`config.mk`:
```
export PLATFORM = asap7
export DESIGN_NAME = garage_gate_sensor
export DESIGN_NICKNAME = d
export VERILOG_FILES = /design/src/rtl/garage_pkg.sv /design/src/rtl/garage_gate_sensor_beam_debounce.sv /design/src/rtl/garage_gate_sensor.sv
export SDC_FILE = /design/constraint.sdc
export NUM_CORES = 1
export LEC_CHECK = 0
export BUFFER_PORTS_ARGS = -buffer_cell BUFx2_ASAP7_75t_R
export CAP_MARGIN = 0
export CELL_PAD_IN_SITES_DETAIL_PLACEMENT = 0
export CELL_PAD_IN_SITES_GLOBAL_PLACEMENT = 2
export CORE_ASPECT_RATIO = 0.9
export CORE_MARGIN = 1.5
export CORE_UTILIZATION = 35
export CORNER = TC
export CTS_CLUSTER_SIZE = 8
export DETAILED_ROUTE_END_ITERATION = 10
export PLACE_DENSITY = 0.79
export SLEW_MARGIN = 10
export SYNTH_ARGS = -nofsm -noshare
export SYNTH_HDL_FRONTEND = slang
export SYNTH_SLANG_ARGS = --single-unit
```
`constraint.sdc`:
```
# times in ps, capacitances in fF
create_clock -name clk -period 610 [get_ports clk]
set_input_delay 152.5 -clock clk [delete_from_list [all_inputs] [get_ports clk]]
set_output_delay 152.5 -clock clk [all_outputs]
set_load 1 [all_outputs]
```
`src/rtl/garage_pkg.sv`:
```
// Shared types and constants for the garage gate sensor.
package garage_pkg;

   typedef enum logic [2:0] {
      IDLE  = 3'd0,
      EN1   = 3'd1,
      EN2   = 3'd2,
      EN3   = 3'd3,
      EX1   = 3'd4,
      EX2   = 3'd5,
      EX3   = 3'd6,
      AMBIG = 3'd7
   } gate_state_e;

   localparam int unsigned CAP_DEFAULT = 50;

   localparam logic DIR_ENTRY = 1'b1;
   localparam logic DIR_EXIT  = 1'b0;

endpackage

```
`src/rtl/garage_gate_sensor_beam_debounce.sv`:
```
// Per-beam cleaner: 2-FF synchronizer plus optional debounce counter.
// Debounce is built only when GATE_DEBOUNCE_EN is defined.
module beam_debounce #(
   parameter int unsigned DEBOUNCE_CYCLES = 8
) (
   input  logic clk,
   input  logic reset,
   input  logic raw,
   output logic level
);

   // A zero-cycle debounce window has no meaning; reject it at elaboration.
   if (DEBOUNCE_CYCLES == 0) begin : g_bad_cfg
      $error("beam_debounce: DEBOUNCE_CYCLES must be at least 1");
   end

   logic sync1_q, sync2_q;

   // Two-stage synchronizer for the asynchronous beam input.
   always_ff @(posedge clk or posedge reset) begin
      if (reset) begin
         sync1_q <= 1'b0;
         sync2_q <= 1'b0;
      end else begin
         sync1_q <= raw;
         sync2_q <= sync1_q;
      end
   end

`ifdef GATE_DEBOUNCE_EN
   localparam int unsigned CNT_W = (DEBOUNCE_CYCLES > 1) ? $clog2(DEBOUNCE_CYCLES) : 1;

   logic             clean_q, clean_d;
   logic [CNT_W-1:0] cnt_q, cnt_d;

   // Count consecutive cycles at a new level; adopt it once the window is met.
   always_comb begin
      clean_d = clean_q;
      cnt_d   = '0;
      if (sync2_q != clean_q) begin
         if (cnt_q == CNT_W'(DEBOUNCE_CYCLES - 1)) begin
            clean_d = sync2_q;
         end else begin
            cnt_d = cnt_q + CNT_W'(1);
         end
      end
   end

   // Debounce state registers.
   always_ff @(posedge clk or posedge reset) begin
      if (reset) begin
         clean_q <= 1'b0;
         cnt_q   <= '0;
      end else begin
         clean_q <= clean_d;
         cnt_q   <= cnt_d;
      end
   end

   assign level = clean_q;
`else
   assign level = sync2_q;
`endif

endmodule

```
`src/rtl/garage_gate_sensor.sv`:
```
// Gate-lane passage decoder: turns the outer/inner beam sequence into one
// entry/exit event per car, reports full, drives the entry-gate enable and
// flags ambiguous, stalled and over-capacity passages.
// Optional debounce stage: define GATE_DEBOUNCE_EN.
module garage_gate_sensor
   import garage_pkg::*;
#(
   parameter int unsigned CAPACITY        = CAP_DEFAULT,
   parameter int unsigned TIMEOUT         = 1000,
   parameter int unsigned DEBOUNCE_CYCLES = 8
) (
   input  logic       clk,
   input  logic       reset,
   input  logic       s_out,
   input  logic       s_in,
   input  logic [5:0] count,
   output logic       ev_valid,
   output logic       ev_dir,
   output logic       full,
   output logic       gate_en,
   output logic       fault
);

   localparam int unsigned TMO_W = $clog2(TIMEOUT + 1);

   logic             a, b;
   gate_state_e      state_q, state_d;
   logic [TMO_W-1:0] tmo_q, tmo_d;
   logic             ev_valid_q, ev_valid_d;
   logic             ev_dir_q, ev_dir_d;
   logic             fault_q, fault_d;
   logic             full_q, full_d;
   logic             gate_en_q, gate_en_d;

   beam_debounce #(.DEBOUNCE_CYCLES(DEBOUNCE_CYCLES)) u_beam_out (
      .clk   (clk),
      .reset (reset),
      .raw   (s_out),
      .level (a)
   );

   beam_debounce #(.DEBOUNCE_CYCLES(DEBOUNCE_CYCLES)) u_beam_in (
      .clk   (clk),
      .reset (reset),
      .raw   (s_in),
      .level (b)
   );

   // Passage decode, stall timeout, event/fault strobes, full and gate enable.
   always_comb begin
      state_d    = state_q;
      ev_valid_d = 1'b0;
      ev_dir_d   = 1'b0;
      fault_d    = 1'b0;

      case (state_q)
         IDLE: begin
            case ({a, b})
               2'b10:   state_d = EN1;
               2'b01:   state_d = EX1;
               2'b11: begin
                  state_d = AMBIG;
                  fault_d = 1'b1;
               end
               default: state_d = IDLE;
            endcase
         end
         EN1: begin
            case ({a, b})
               2'b11:   state_d = EN2;
               2'b00:   state_d = IDLE;
               2'b01:   state_d = AMBIG;
               default: state_d = EN1;
            endcase
         end
         EN2: begin
            case ({a, b})
               2'b01:   state_d = EN3;
               2'b10:   state_d = EN1;
               2'b00:   state_d = AMBIG;
               default: state_d = EN2;
            endcase
         end
         EN3: begin
            case ({a, b})
               2'b00: begin
                  state_d    = IDLE;
                  ev_valid_d = 1'b1;
                  ev_dir_d   = DIR_ENTRY;
                  fault_d    = full_q;
               end
               2'b11:   state_d = EN2;
               2'b10:   state_d = AMBIG;
               default: state_d = EN3;
            endcase
         end
         EX1: begin
            case ({a, b})
               2'b11:   state_d = EX2;
               2'b00:   state_d = IDLE;
               2'b10:   state_d = AMBIG;
               default: state_d = EX1;
            endcase
         end
         EX2: begin
            case ({a, b})
               2'b10:   state_d = EX3;
               2'b01:   state_d = EX1;
               2'b00:   state_d = AMBIG;
               default: state_d = EX2;
            endcase
         end
         EX3: begin
            case ({a, b})
               2'b00: begin
                  state_d    = IDLE;
                  ev_valid_d = 1'b1;
                  ev_dir_d   = DIR_EXIT;
               end
               2'b11:   state_d = EX2;
               2'b01:   state_d = AMBIG;
               default: state_d = EX3;
            endcase
         end
         AMBIG: begin
            if ({a, b} == 2'b00) begin
               state_d = IDLE;
            end
         end
         default: state_d = IDLE;
      endcase

      // A passage sitting in one state for TIMEOUT cycles is abandoned.
      if ((state_d == state_q) && (state_q != IDLE) && (state_q != AMBIG) &&
          (tmo_q == TMO_W'(TIMEOUT - 1))) begin
         state_d = AMBIG;
         fault_d = 1'b1;
      end

      if (state_d != state_q) begin
         tmo_d = '0;
      end else if (tmo_q == TMO_W'(TIMEOUT)) begin
         tmo_d = tmo_q;
      end else begin
         tmo_d = tmo_q + TMO_W'(1);
      end

      full_d    = (32'(count) >= CAPACITY);
      gate_en_d = ((state_q == IDLE) || (state_q == EN1)) && !full_q;
   end

   // State and output registers.
   always_ff @(posedge clk or posedge reset) begin
      if (reset) begin
         state_q    <= IDLE;
         tmo_q      <= '0;
         ev_valid_q <= 1'b0;
         ev_dir_q   <= 1'b0;
         fault_q    <= 1'b0;
         full_q     <= 1'b0;
         gate_en_q  <= 1'b0;
      end else begin
         state_q    <= state_d;
         tmo_q      <= tmo_d;
         ev_valid_q <= ev_valid_d;
         ev_dir_q   <= ev_dir_d;
         fault_q    <= fault_d;
         full_q     <= full_d;
         gate_en_q  <= gate_en_d;
      end
   end

   assign ev_valid = ev_valid_q;
   assign ev_dir   = ev_dir_q;
   assign fault    = fault_q;
   assign full     = full_q;
   assign gate_en  = gate_en_q;

endmodule

```
# Word level (Yosys, flattened, before mapping)
# Cells that the tools add are included.
dict set report word_totals {
  n_memories 0
  output_inout_bits 5
  wordCells 58
  regBits 22
  input_bits 10
  rom_bits 0
  latchBits 0
  mem_bits_rw 0
}
dict set report classes {
  n_reduce_logical 10
  n_eq_ne 16
  multipliers 0
  muxes 19
  n_shift 0
  n_lt_le_gt_ge 1
  bitwise_logic 0
  div_mod_pow 0
  n_addsub 1
}
# op count
set ops {}
lappend ops {{3-bit case mux with 3 select lines} 6}
lappend ops {{3-bit case mux with 8 select lines} 1}
lappend ops {{10-bit equality test (second input constant)} 2}
lappend ops {{10-bit 2-to-1 mux} 2}
lappend ops {{3-bit equality test (second input constant)} 4}
lappend ops {{10-bit by 1-bit adder with 10-bit output (second input constant)} 1}
lappend ops {{3-bit by 2-bit equality test with 1-bit output (second input constant)} 2}
lappend ops {{6-bit >= comparator (second input constant)} 1}
lappend ops {{1-bit 2-to-1 mux} 6}
lappend ops {{3-bit 2-to-1 mux} 2}
lappend ops {{2-bit case mux with 3 select lines} 1}
lappend ops {{2-bit equality test (second input constant)} 2}
lappend ops {{1-bit logical AND} 4}
lappend ops {{3-bit by 1-bit equality test with 1-bit output (second input constant)} 1}
lappend ops {{3-bit equality test} 1}
lappend ops {{3-bit logical NOT} 1}
lappend ops {{3-bit != test} 1}
lappend ops {{3-bit != test (second input constant)} 1}
lappend ops {{3-bit nonzero test} 1}
lappend ops {{2-bit by 1-bit equality test with 1-bit output (second input constant)} 1}
lappend ops {{2-bit logical NOT} 1}
lappend ops {{2-bit != test (second input constant)} 1}
lappend ops {{1-bit case mux with 2 select lines} 1}
lappend ops {{2-bit OR reduction} 1}
lappend ops {{other kinds (2)} 2}

# Longest topological paths before layout
# Gate-level depths: netlist of run 1.
dict set report depth {
  ltp_word 10
  ltp_mapped 8
  depth_no_buf 6
}

# Hierarchy
# Synthesis of run 1 repeated with hierarchy kept, for this count alone.
dict set report hier_totals {
  cells_unflattened 158
  hier_area_um2 22.322
}
# mod instances cells_each area_per_inst_um2 seq_area_each_um2
set modules_own_cells {}
lappend modules_own_cells {garage_gate_sensor 1 146 20.281 6.823}
lappend modules_own_cells {beam_debounce 2 6 1.021 0.758}

# Least setup slack after synthesis of run 1
# Ideal clock, no wire load.
dict set report synth_timing {
  path_type {reg2reg}
  startpoint {register tmo_q[1]}
  endpoint {register tmo_q[0]}
  stages_incl_launch_ff 8
  setup_time_ps 8.0
  synth_period_minus_slack_ps 341.4
  setup_slack_ps 268.6
  path_buffers 1
  t_required_ps 602.0
  arrival_time_ps 333.4
  path_cell_list {DFFASRHQNx1 -> OR3x2 -> OR2x2 -> OR5x1 -> OR5x1 -> OA211x2 -> BUFx6f -> AND4x2}
}
dict set report synth_via {
  elab_chain_cells 5
  elab_cells_between_ends 7
  cone_classes {4 x eq/ne; 2 x mux; 1 x reduce/logical}
}
# element line_no
set synth_rtl {}
lappend synth_rtl {{start: declaration} garage_gate_sensor.sv:28} ;# logic [TMO_W-1:0] tmo_q, tmo_d;
lappend synth_rtl {{start signal: assignment} garage_gate_sensor.sv:164} ;# tmo_q <= tmo_d;
lappend synth_rtl {{10-bit equality test} garage_gate_sensor.sv:135} ;# (tmo_q == TMO_W'(TIMEOUT - 1))) begin
lappend synth_rtl {{1-bit logical AND} garage_gate_sensor.sv:134} ;# if ((state_d == state_q) && (state_q != IDLE) && (state_q != AMBIG) &&
lappend synth_rtl {{3-bit 2-to-1 mux} garage_gate_sensor.sv:134}
lappend synth_rtl {{3-bit != test} garage_gate_sensor.sv:140} ;# if (state_d != state_q) begin
lappend synth_rtl {{2-bit != test (no line) or 10-bit 2-to-1 mux (tied branches)} n/a}
# Parallel ways exist; a longest one is shown, timed or not.
# A chain may end at the register's enable or synchronous reset.

# Worst setup path after layout of run 1
dict set report layout_timing {
  startpoint {register state_q[2]}
  endpoint {register tmo_q[9]}
}
dict set report layout_via {
  elab_chain_cells 9
  elab_cells_between_ends 20
  cone_classes {11 x eq/ne; 4 x mux; 5 x reduce/logical}
}
# element line_no
set layout_rtl {}
lappend layout_rtl {{start: declaration} garage_gate_sensor.sv:27} ;# gate_state_e state_q, state_d;
lappend layout_rtl {{start signal: assignment} garage_gate_sensor.sv:163} ;# state_q <= state_d;
lappend layout_rtl {{3-bit equality test, or another cell as far along} garage_gate_sensor.sv:56} ;# case (state_q)
lappend layout_rtl {{3-bit case mux with 8 select lines} garage_gate_sensor.sv:56}
lappend layout_rtl {{3-bit equality test} garage_gate_sensor.sv:134}
lappend layout_rtl {{1-bit logical AND (3 in series)} garage_gate_sensor.sv:134}
lappend layout_rtl {{3-bit 2-to-1 mux} garage_gate_sensor.sv:134}
lappend layout_rtl {{3-bit != test *} garage_gate_sensor.sv:140}
lappend layout_rtl {{2-bit != test (no line) or 10-bit 2-to-1 mux (tied branches)} n/a}
# Mark *: on every way between the ends. The rest lies on a longest branch, timed or not.

==> out/results.ini, run 1 <==
[setup_path]
critPathMaxStageDelay_ps = 130
crit_type = flip-flop to flip-flop
crit_fanout = 20
cp.required_ps = 656
crit_start = state_q[2]$_DFF_PP0_
path_common_cell = OR5x1
path_cells = XOR2x2 > AND3x1 > OR5x1 > OR5x1 > OA211x2 > AND3x2
crit_slowest_cell = DFFASRHQNx1
critPathArrivalTime_ps = 458
rrSetupSlack_ps = 198
critical_path.endpoint_type = flip-flop
startpoint_type = flip-flop
rr_startpoint = state_q[2]$_DFF_PP0_

[routing]
wl_m2_um = 154
wl_m3_um = 180
m4WireLength_um = 34
via_count = 1477
first_iter_violations = 40
totalWireLength_um = 371
ant_nets = 0
viasPerCell = 6.39
drtPass1Iterations = 2
wire_per_inst_um = 1.61
drcViolationCount = 0

[yosys]
yosysTopAreaCell = DFFASRHQNx1
async_flop_share_pct = 100
syn_avg_cell_area_um2 = 0.139
syn-cell-area_um2 = 21.0
netlist.area_leader.share_pct = 39.7
ys_seq_area_share_pct = 39.7
synth_common_cells = 22 x DFFASRHQNx1, 14 x AND3x1, 14 x INVx1, 10 x OR3x1
synth.most_common_cell = DFFASRHQNx1
synth_ff_type = DFFASRHQNx1
syn_inst = 151
synth_cell_type_count = 34
ys_ff_latch = 22
yosysWarnings = 1
synthTopCellsByArea = DFFASRHQNx1 40%, AND3x1 5.8%, XOR2x2 5.3%

[final_layout]
largest_reg_flops = 10
nFillCells = 297
largestRegisters = tmo_q (10), state_q (3)
syn2layout_area_growth_pct = 13.9
layout-drive-gt1-share_pct = 29.6
regMostFlops = tmo_q
antenna_cells = 0
nNetsFinal = 190

[sta]
clock.fmax_ghz = 2.43
slew_headroom_pct = 42.0
fin_crit_sh_pct = 67.6
slew_violations = 0
tightest_slew_ps = 186
finalSetupTns_ps = 0
fin_skew_ps = 6.14
rsz0062_at_grt = false
hold_viol_final = 0
fin_crit_ps = 412
finalSetupViolations = 0

[clock_network]
cts_hold_buf = 0
cts_root_buffer = BUFx2
cts_resized = 0
cts_tree = built
clk_path_buf_depth = 2
cts_num_sinks = 22
htreeDepth = 1
post-cts-setup-buffer-count = 0
cts-buffers-inserted = 3
path_clk_slew_ps = 40
insertion_delay_ps = 49

[die]
coreArea_um2 = 57.2
pin_count = 15
die_area_um2 = 116
std_cell_rows = 26
initial_core_util_pct = 36.7
chipHeight_um = 10.4
die_w_um = 11.2

[global_routing]
overflow = 0
grt_pass1_vias = 1351
grt_pass1_wl_um = 616
grtUsageTotal_pct = 3.98
grt_max_degree = 23

[power_and_ir_drop]
peakVddDrop_mv = 1.19
leakagePower_nw = 15.9
p_per_area_mw_per_mm2 = 6620
total_power_w = 0.000159

[worst_hold_path]
hold_start = u_beam_out.sync1_q$_DFF_PP0_
hp-class = flip-flop to flip-flop

[job]
timing.max_cap.violations = 0

[placed_design]
dp_hpwl_um = 262
port-buffer-count = 13
routabilityCongestion = 0.538

[status]
status = completed

## power by group
part	total, W	internal [W]	switching, W
combinational	0.0000744	0.0000388	0.0000356
sequential	0.0000605	0.0000390	0.0000216
clock	0.0000236	0.0000106	0.0000130
## through the flow
stage          setup WS [ps]  area (um^2)  util [%]  hold slack, ps  instances
6_report                 198         23.9      41.8            45.1        231
5_1_grt                  189         23.9      41.8            46.7        231
4_1_cts                  202         23.9      41.8            45.6        231
3_5_place_dp             207         23.5      41.1            47.9        227
3_3_place_gp             208         23.5      41.1            47.2        227
2_1_floorplan            269         21.9         -            46.6        172
## cells in the final DEF (no fill, tap or decap)
master,count
DFFASRHQNx1,22
TIEHIx1,22
BUFx2,16
INVx1,14
AND3x1,14
OR3x1,10
NAND2x1,8
AO21x1,8
XOR2x2,7
NOR2x1,5
OAI21x1,5
AND4x2,5
AND3x2,5
AND2x2,4
OR4x1,3
OA211x2,3
XNOR2x2,3
OR5x1,3
AND4x1,3
AO32x1,2
OR2x2,2
AOI21x1,2
AO221x1,2
OA21x2,2
INVx13,1
OR3x4,1
AOI22x1,1
OR3x2,1
INVx2,1
AO221x2,1
NOR3x1,1
AOI211x1,1
BUFx8,1
## final timing paths
kind / cells past startpoint / endpoint
setup / recovery: 6 / tmo_q[9]$_DFFE_PP0P_
hold / removal: 1 / u_beam_out.level$_DFF_PP0_
setup reg to reg: 6 / tmo_q[9]$_DFFE_PP0P_
hold reg to reg: 1 / u_beam_out.level$_DFF_PP0_
max in group asynchronous: 2 / tmo_q[9]$_DFFE_PP0P_
min in group asynchronous: 2 / tmo_q[5]$_DFFE_PP0P_
## cells by family after synthesis
group / share of synthesized area, %
AOI/OAI and AO/OA: 14.6
other: 0.208
and+or+nand+nor: 29.5
xor gates and xnor gates: 7.63
DFF: 39.7
buffers and inverters: 8.32
## area by class of cell
class	count	area, um^2	share of cell area, %
well taps	52	1.52	6.33
multi-input cells	102	10.9	45.5
repair buffers	13	0.948	3.96
inverters	16	0.889	3.71
tie cells	22	0.962	4.02
flip-flops and latches	22	8.34	34.8
clock buffers	4	0.394	1.64
## routing by layer
layer  GRT usage (%)  vias up  part of all wire [%]
M1                 -      564                     -
M2              9.27      849                    42
M3              7.62       62                    49
M4              1.99        2                   9.2
M5             0.529        0                  0.27
M6                 0        0                     0
M7                 0        -                     0
## critical path, delay by kind of cell, from the launching register on
family,cells,cell delay [ps]
and+or+nand+nor,4,168
xor gates and xnor gates,1,53
DFF,1,130
AOI/OAI and AO/OA,1,54
(Power assumes the default switching activity.)
==> run 2: changes to the inputs <==
==> constraint.sdc (replaced) <==
# times in ps, capacitances in fF
create_clock -name clk -period 430 [get_ports clk]
set_input_delay 107.5 -clock clk [delete_from_list [all_inputs] [get_ports clk]]
set_output_delay 107.5 -clock clk [all_outputs]
set_load 1 [all_outputs]
==> run 2 against run 1 <==
Net effect:
- sequential power is 16% higher
- largest cell class unchanged
- via count did not move
- maximum frequency is 9.6% higher
- first-iteration DRC count decreased by 63%
- register-to-register slack got worse by 140 ps
- wire length decreased by 0.54%
- sequential share of layout area fell by 0.63 points
- critical path depth grew 1
==> out/results.ini, run 2 (same netlist as run 1, synthesis figures left out) <==
[status]
status = completed

[power_and_ir_drop]
total_power_w = 0.000230
p_per_area_mw_per_mm2 = 9450
leakagePower_nw = 16.5
peakVddDrop_mv = 1.93

[die]
die_w_um = 11.2
die_area_um2 = 116
chipHeight_um = 10.4
std_cell_rows = 26
pin_count = 15
coreArea_um2 = 57.2
initial_core_util_pct = 36.7

[global_routing]
grt_max_degree = 23
grt_pass1_vias = 1322
grtUsageTotal_pct = 3.93
grt_pass1_wl_um = 613
overflow = 0

[setup_path]
path_cells = BUFx3 > XNOR2x2 > AO32x1 > AND2x2 > OR5x1 > OA211x2 > AND4x2
critical_path.endpoint_type = flip-flop
r2r_cells = 7
rr_startpoint = state_q[2]$_DFF_PP0_
crit_slowest_cell = DFFASRHQNx1
rrSetupSlack_ps = 54
reg2reg_to = tmo_q[0]$_DFFE_PP0P_
crit_buf_inv = 1
critPathArrivalTime_ps = 424
crit_type = flip-flop to flip-flop
crit_family = simple AND/OR/NAND/NOR gates
critPathMaxStageDelay_ps = 99
crit_fanout = 11
startpoint_type = flip-flop
cp.required_ps = 478

[final_layout]
antenna_cells = 0
layout-drive-gt1-share_pct = 31.5
nNetsFinal = 195
largest_reg_flops = 10
syn2layout_area_growth_pct = 16.0
final_util_pct = 42.6
largestRegisters = tmo_q (10), state_q (3)
final_cell_mix = 22 x DFFASRHQNx1, 22 x TIEHIx1, 16 x BUFx2, 14 x INVx1, 14 x AND3x1
regMostFlops = tmo_q

[routing]
totalWireLength_um = 369
viasPerCell = 6.26
wire_per_inst_um = 1.56
wl_m3_um = 177
drcViolationCount = 0
m4WireLength_um = 34
drtPass1Iterations = 4
first_iter_violations = 15
top_layer_used = M5
via_count = 1477
ant_nets = 0
wl_m2_um = 157

[clock_network]
cts_hold_buf = 0
post-cts-setup-buffer-count = 0
htreeDepth = 1
clk_path_buf_depth = 2
path_clk_slew_ps = 37
cts_resized = 0
insertion_delay_ps = 48
cts_root_buffer = BUFx2
cts_num_sinks = 22
cts_tree = built
cts-buffers-inserted = 3

[sta]
finalSetupViolations = 0
rsz0062_at_grt = false
tightest_slew_ps = 183
clock.fmax_ghz = 2.66
fin_skew_ps = 4.91
hold_viol_final = 0
fin_crit_sh_pct = 87.4
finalSetupTns_ps = 0
slew_headroom_pct = 42.8
slew_violations = 0
fin_crit_ps = 376

[worst_hold_path]
hold_start = u_beam_out.sync1_q$_DFF_PP0_
holdPathEnd = u_beam_out.level$_DFF_PP0_
whs_path_depth = 1
hp-class = flip-flop to flip-flop

[placed_design]
routabilityCongestion = 0.538
dp_hpwl_um = 280
port-buffer-count = 13

[job]
timing.max_cap.violations = 0

[run 2: cell count changes in the layout (fill, tap and decap cells not counted)]
cell / change
BUFx3: +5
[run 2: where the power goes]
part	internal [W]	switching (W)
clock	0.0000150	0.0000184
sequential	0.0000553	0.0000147
combinational	0.0000589	0.0000680
total	0.000129	0.000101
[run 2: worst register-to-register path: stages (launching register included)]
cell and delay [ps]:
DFFASRHQNx1 99, BUFx3 46, XNOR2x2 41, AO32x1 31
AND2x2 26, OR5x1 50, OA211x2 55, AND4x2 29
[run 2: routing by layer]
layer  vias to the layer above  track usage (%)
M5                           0            0.423
M7                           -                0
M4                           2             2.02
M3                          63             7.64
M1                         574                -
M6                           0                0
M2                         838             9.05
[run 2: layout make-up]
type	count	area (um^2)
Fill cell	295	32.9
Multi-Input combinational cell	102	10.9
Sequential cell	22	8.34
Tap cell	52	1.52
Timing Repair Buffer	18	1.39
Tie cell	22	0.962
Inverter	16	0.889
Clock buffer	4	0.394
[run 2: worst max path at each step]
stage | from | to | slack [ps] | cells past startpoint
3_5_place_dp | state_q[2]$_DFF_PP0_ | tmo_q[0]$_DFFE_PP0P_ | 60 | 7
2_1_floorplan | tmo_q[1]$_DFFE_PP0P_ | tmo_q[0]$_DFFE_PP0P_ | 89 | 7
5_1_grt | state_q[2]$_DFF_PP0_ | tmo_q[0]$_DFFE_PP0P_ | 45 | 7
4_1_cts | state_q[2]$_DFF_PP0_ | tmo_q[0]$_DFFE_PP0P_ | 55 | 7
3_3_place_gp | state_q[2]$_DFF_PP0_ | tmo_q[0]$_DFFE_PP0P_ | 61 | 7
6_report | state_q[2]$_DFF_PP0_ | tmo_q[0]$_DFFE_PP0P_ | 54 | 7
[run 2: through the flow]
stage | instance area, um^2 | worst slack (ps) | cells | hold WS, ps
after global placement | 24.0 | 60.6 | 232 | 47.0
after detailed placement | 24.0 | 59.8 | 232 | 47.8
after global routing | 24.4 | 45.4 | 236 | 46.5
final | 24.4 | 54.1 | 236 | 45.2
after floorplan | 21.9 | 88.6 | 172 | 46.6
after CTS | 24.4 | 55.0 | 236 | 45.3
==> run 3: changes to the inputs <==
==> constraint.sdc (replaced) <==
# times in ps, capacitances in fF
create_clock -name clk -period 460 [get_ports clk]
set_input_delay 115 -clock clk [delete_from_list [all_inputs] [get_ports clk]]
set_output_delay 115 -clock clk [all_outputs]
set_load 1 [all_outputs]
==> run 3 against run 2 <==
Net effect:
- sequential power is 5.9% lower
- combinational power is 7% lower
- register-to-register slack better by 41 ps
- clock skew is 0.13 ps lower
- count of clock-buffer cells in the layout is 1 lower
- final area is 0.72% lower
- critical path type unchanged
- critical endpoint is now tmo_q[7]$_DFFE_PP0P_
- largest cell class unchanged
==> out/results.ini, run 3 (same netlist as run 1, synthesis figures left out) <==
[final_layout]
final_cell_mix = 22 x DFFASRHQNx1, 22 x TIEHIx1, 16 x BUFx2, 14 x INVx1, 14 x AND3x1
largestRegisters = tmo_q (10), state_q (3)
nFillCells = 306
syn2layout_area_growth_pct = 15.1
multiInputGateArea_um2 = 10.9
nNetsFinal = 195
layout-drive-gt1-share_pct = 31.1
antenna_cells = 0
largest_reg_flops = 10
regMostFlops = tmo_q
seqCellArea_um2 = 8.34

[routing]
totalWireLength_um = 372
via_count = 1469
drcViolationCount = 0
drtPass1Iterations = 3
first_iter_violations = 11
viasPerCell = 6.25
ant_nets = 0
wire_per_inst_um = 1.58

[die]
chipHeight_um = 10.4
die_w_um = 11.2
initial_core_util_pct = 36.7
die_area_um2 = 116
std_cell_rows = 26
coreArea_um2 = 57.2
pin_count = 15

[setup_path]
r2r_cells = 6
critical_path.endpoint_type = flip-flop
crit_type = flip-flop to flip-flop
path_cells = OR3x2 > OR2x2 > OR5x1 > OR5x1 > OA211x2 > AND3x2
critical_path_depth = 6
crit_buf_inv = 0
crit_slowest_cell = DFFASRHQNx1
crit_fanout = 10
startpoint_type = flip-flop
critPathArrivalTime_ps = 409
path_common_cell = OR5x1
cp.required_ps = 504
crit_family = simple AND/OR/NAND/NOR gates
critPathMaxStageDelay_ps = 82

[sta]
clock.fmax_ghz = 2.74
fin_crit_ps = 365
slew_headroom_pct = 41.2
slew_violations = 0
worst_slack_ps = 94.7
hold_viol_final = 0
fin_crit_sh_pct = 79.4
tightest_slew_ps = 188
fin_skew_ps = 4.78
finalSetupTns_ps = 0
finalSetupViolations = 0
rsz0062_at_grt = false

[power_and_ir_drop]
peakVddDrop_mv = 1.81
p_comb_share_pct = 57.3
pwr-share-seq_pct = 31.9
leakagePower_nw = 16.2
clock_power_share_pct = 10.9
intPower_w = 0.000114
swShare_pct = 45.0
switchingPower_w = 0.0000931
p_per_area_mw_per_mm2 = 8540

[global_routing]
grt_pass1_vias = 1340
grt_max_degree = 23
grt_pass1_wl_um = 614
overflow = 0
grtUsageTotal_pct = 3.99

[placed_design]
pre_cts_ws_ps = 102
port-buffer-count = 13
routabilityCongestion = 0.541
dp_hpwl_um = 280

[clock_network]
cts_tree = built
cts_resized = 0
cts_num_sinks = 22
path_clk_slew_ps = 35
cts_root_buffer = BUFx2
cts-buffers-inserted = 3
htreeDepth = 1
insertion_delay_ps = 47
post-cts-setup-buffer-count = 0
clk_path_buf_depth = 2
cts_hold_buf = 0

[worst_hold_path]
hp-class = flip-flop to flip-flop
whs_path_depth = 1

[status]
status = completed

[job]
timing.max_cap.violations = 0

## run 3: metrics by stage
stage	utilization (%)	hold WS, ps	area, um^2	instances	total power, W
final	42.3	45.8	24.2	235	0.000207
after CTS	42.3	46.1	24.2	235	0.000207
after detailed placement	41.9	47.9	24.0	232	0.000185
after global routing	42.3	47.2	24.2	235	0.000215
after floorplan	-	46.6	21.9	172	0.000177
after global placement	41.9	47.2	24.0	232	0.000184
## run 3: power groups by stage
stage / Sequential [W] / Clock (W) / Combinational, W
final: 0.0000659 / 0.0000225 / 0.000118
after CTS: 0.0000661 / 0.0000230 / 0.000118
after global placement: 0.0000671 / 0 / 0.000117
after global routing: 0.0000670 / 0.0000244 / 0.000123
after floorplan: 0.0000580 / 0 / 0.000119
after detailed placement: 0.0000676 / 0 / 0.000118
## run 3: layout make-up
| cell class | instances | share of cell area [%] |
|---|---|---|
| multi-input cells | 102 | 45.0 |
| tie cells | 22 | 3.98 |
| flip-flops and latches | 22 | 34.5 |
| repair buffers | 18 | 5.72 |
| inverters | 16 | 3.67 |
| clock buffers | 3 | 0.904 |
| well taps | 52 | 6.27 |
## run 3: metal layers
layer	part of all wire [%]	wire length, um	GRT usage (%)
M4	7.8	29	2.09
M3	48	180	7.78
M5	0.54	2	0.423
M6	0	0	0
M7	0	0	0
M2	43	160	9.13
## run 3: worst paths after layout
kind	slack, ps	startpoint	endpoint
worst min register to register	46	u_beam_out.sync1_q$_DFF_PP0_	u_beam_out.level$_DFF_PP0_
worst max register to register	95	tmo_q[1]$_DFFE_PP0P_	tmo_q[7]$_DFFE_PP0P_
worst max-delay path	95	tmo_q[1]$_DFFE_PP0P_	tmo_q[7]$_DFFE_PP0P_
min in group asynchronous	109	reset	gate_en$_DFF_PP0_
worst min-delay path	46	u_beam_out.sync1_q$_DFF_PP0_	u_beam_out.level$_DFF_PP0_
max in group asynchronous	316	reset	state_q[1]$_DFF_PP0_
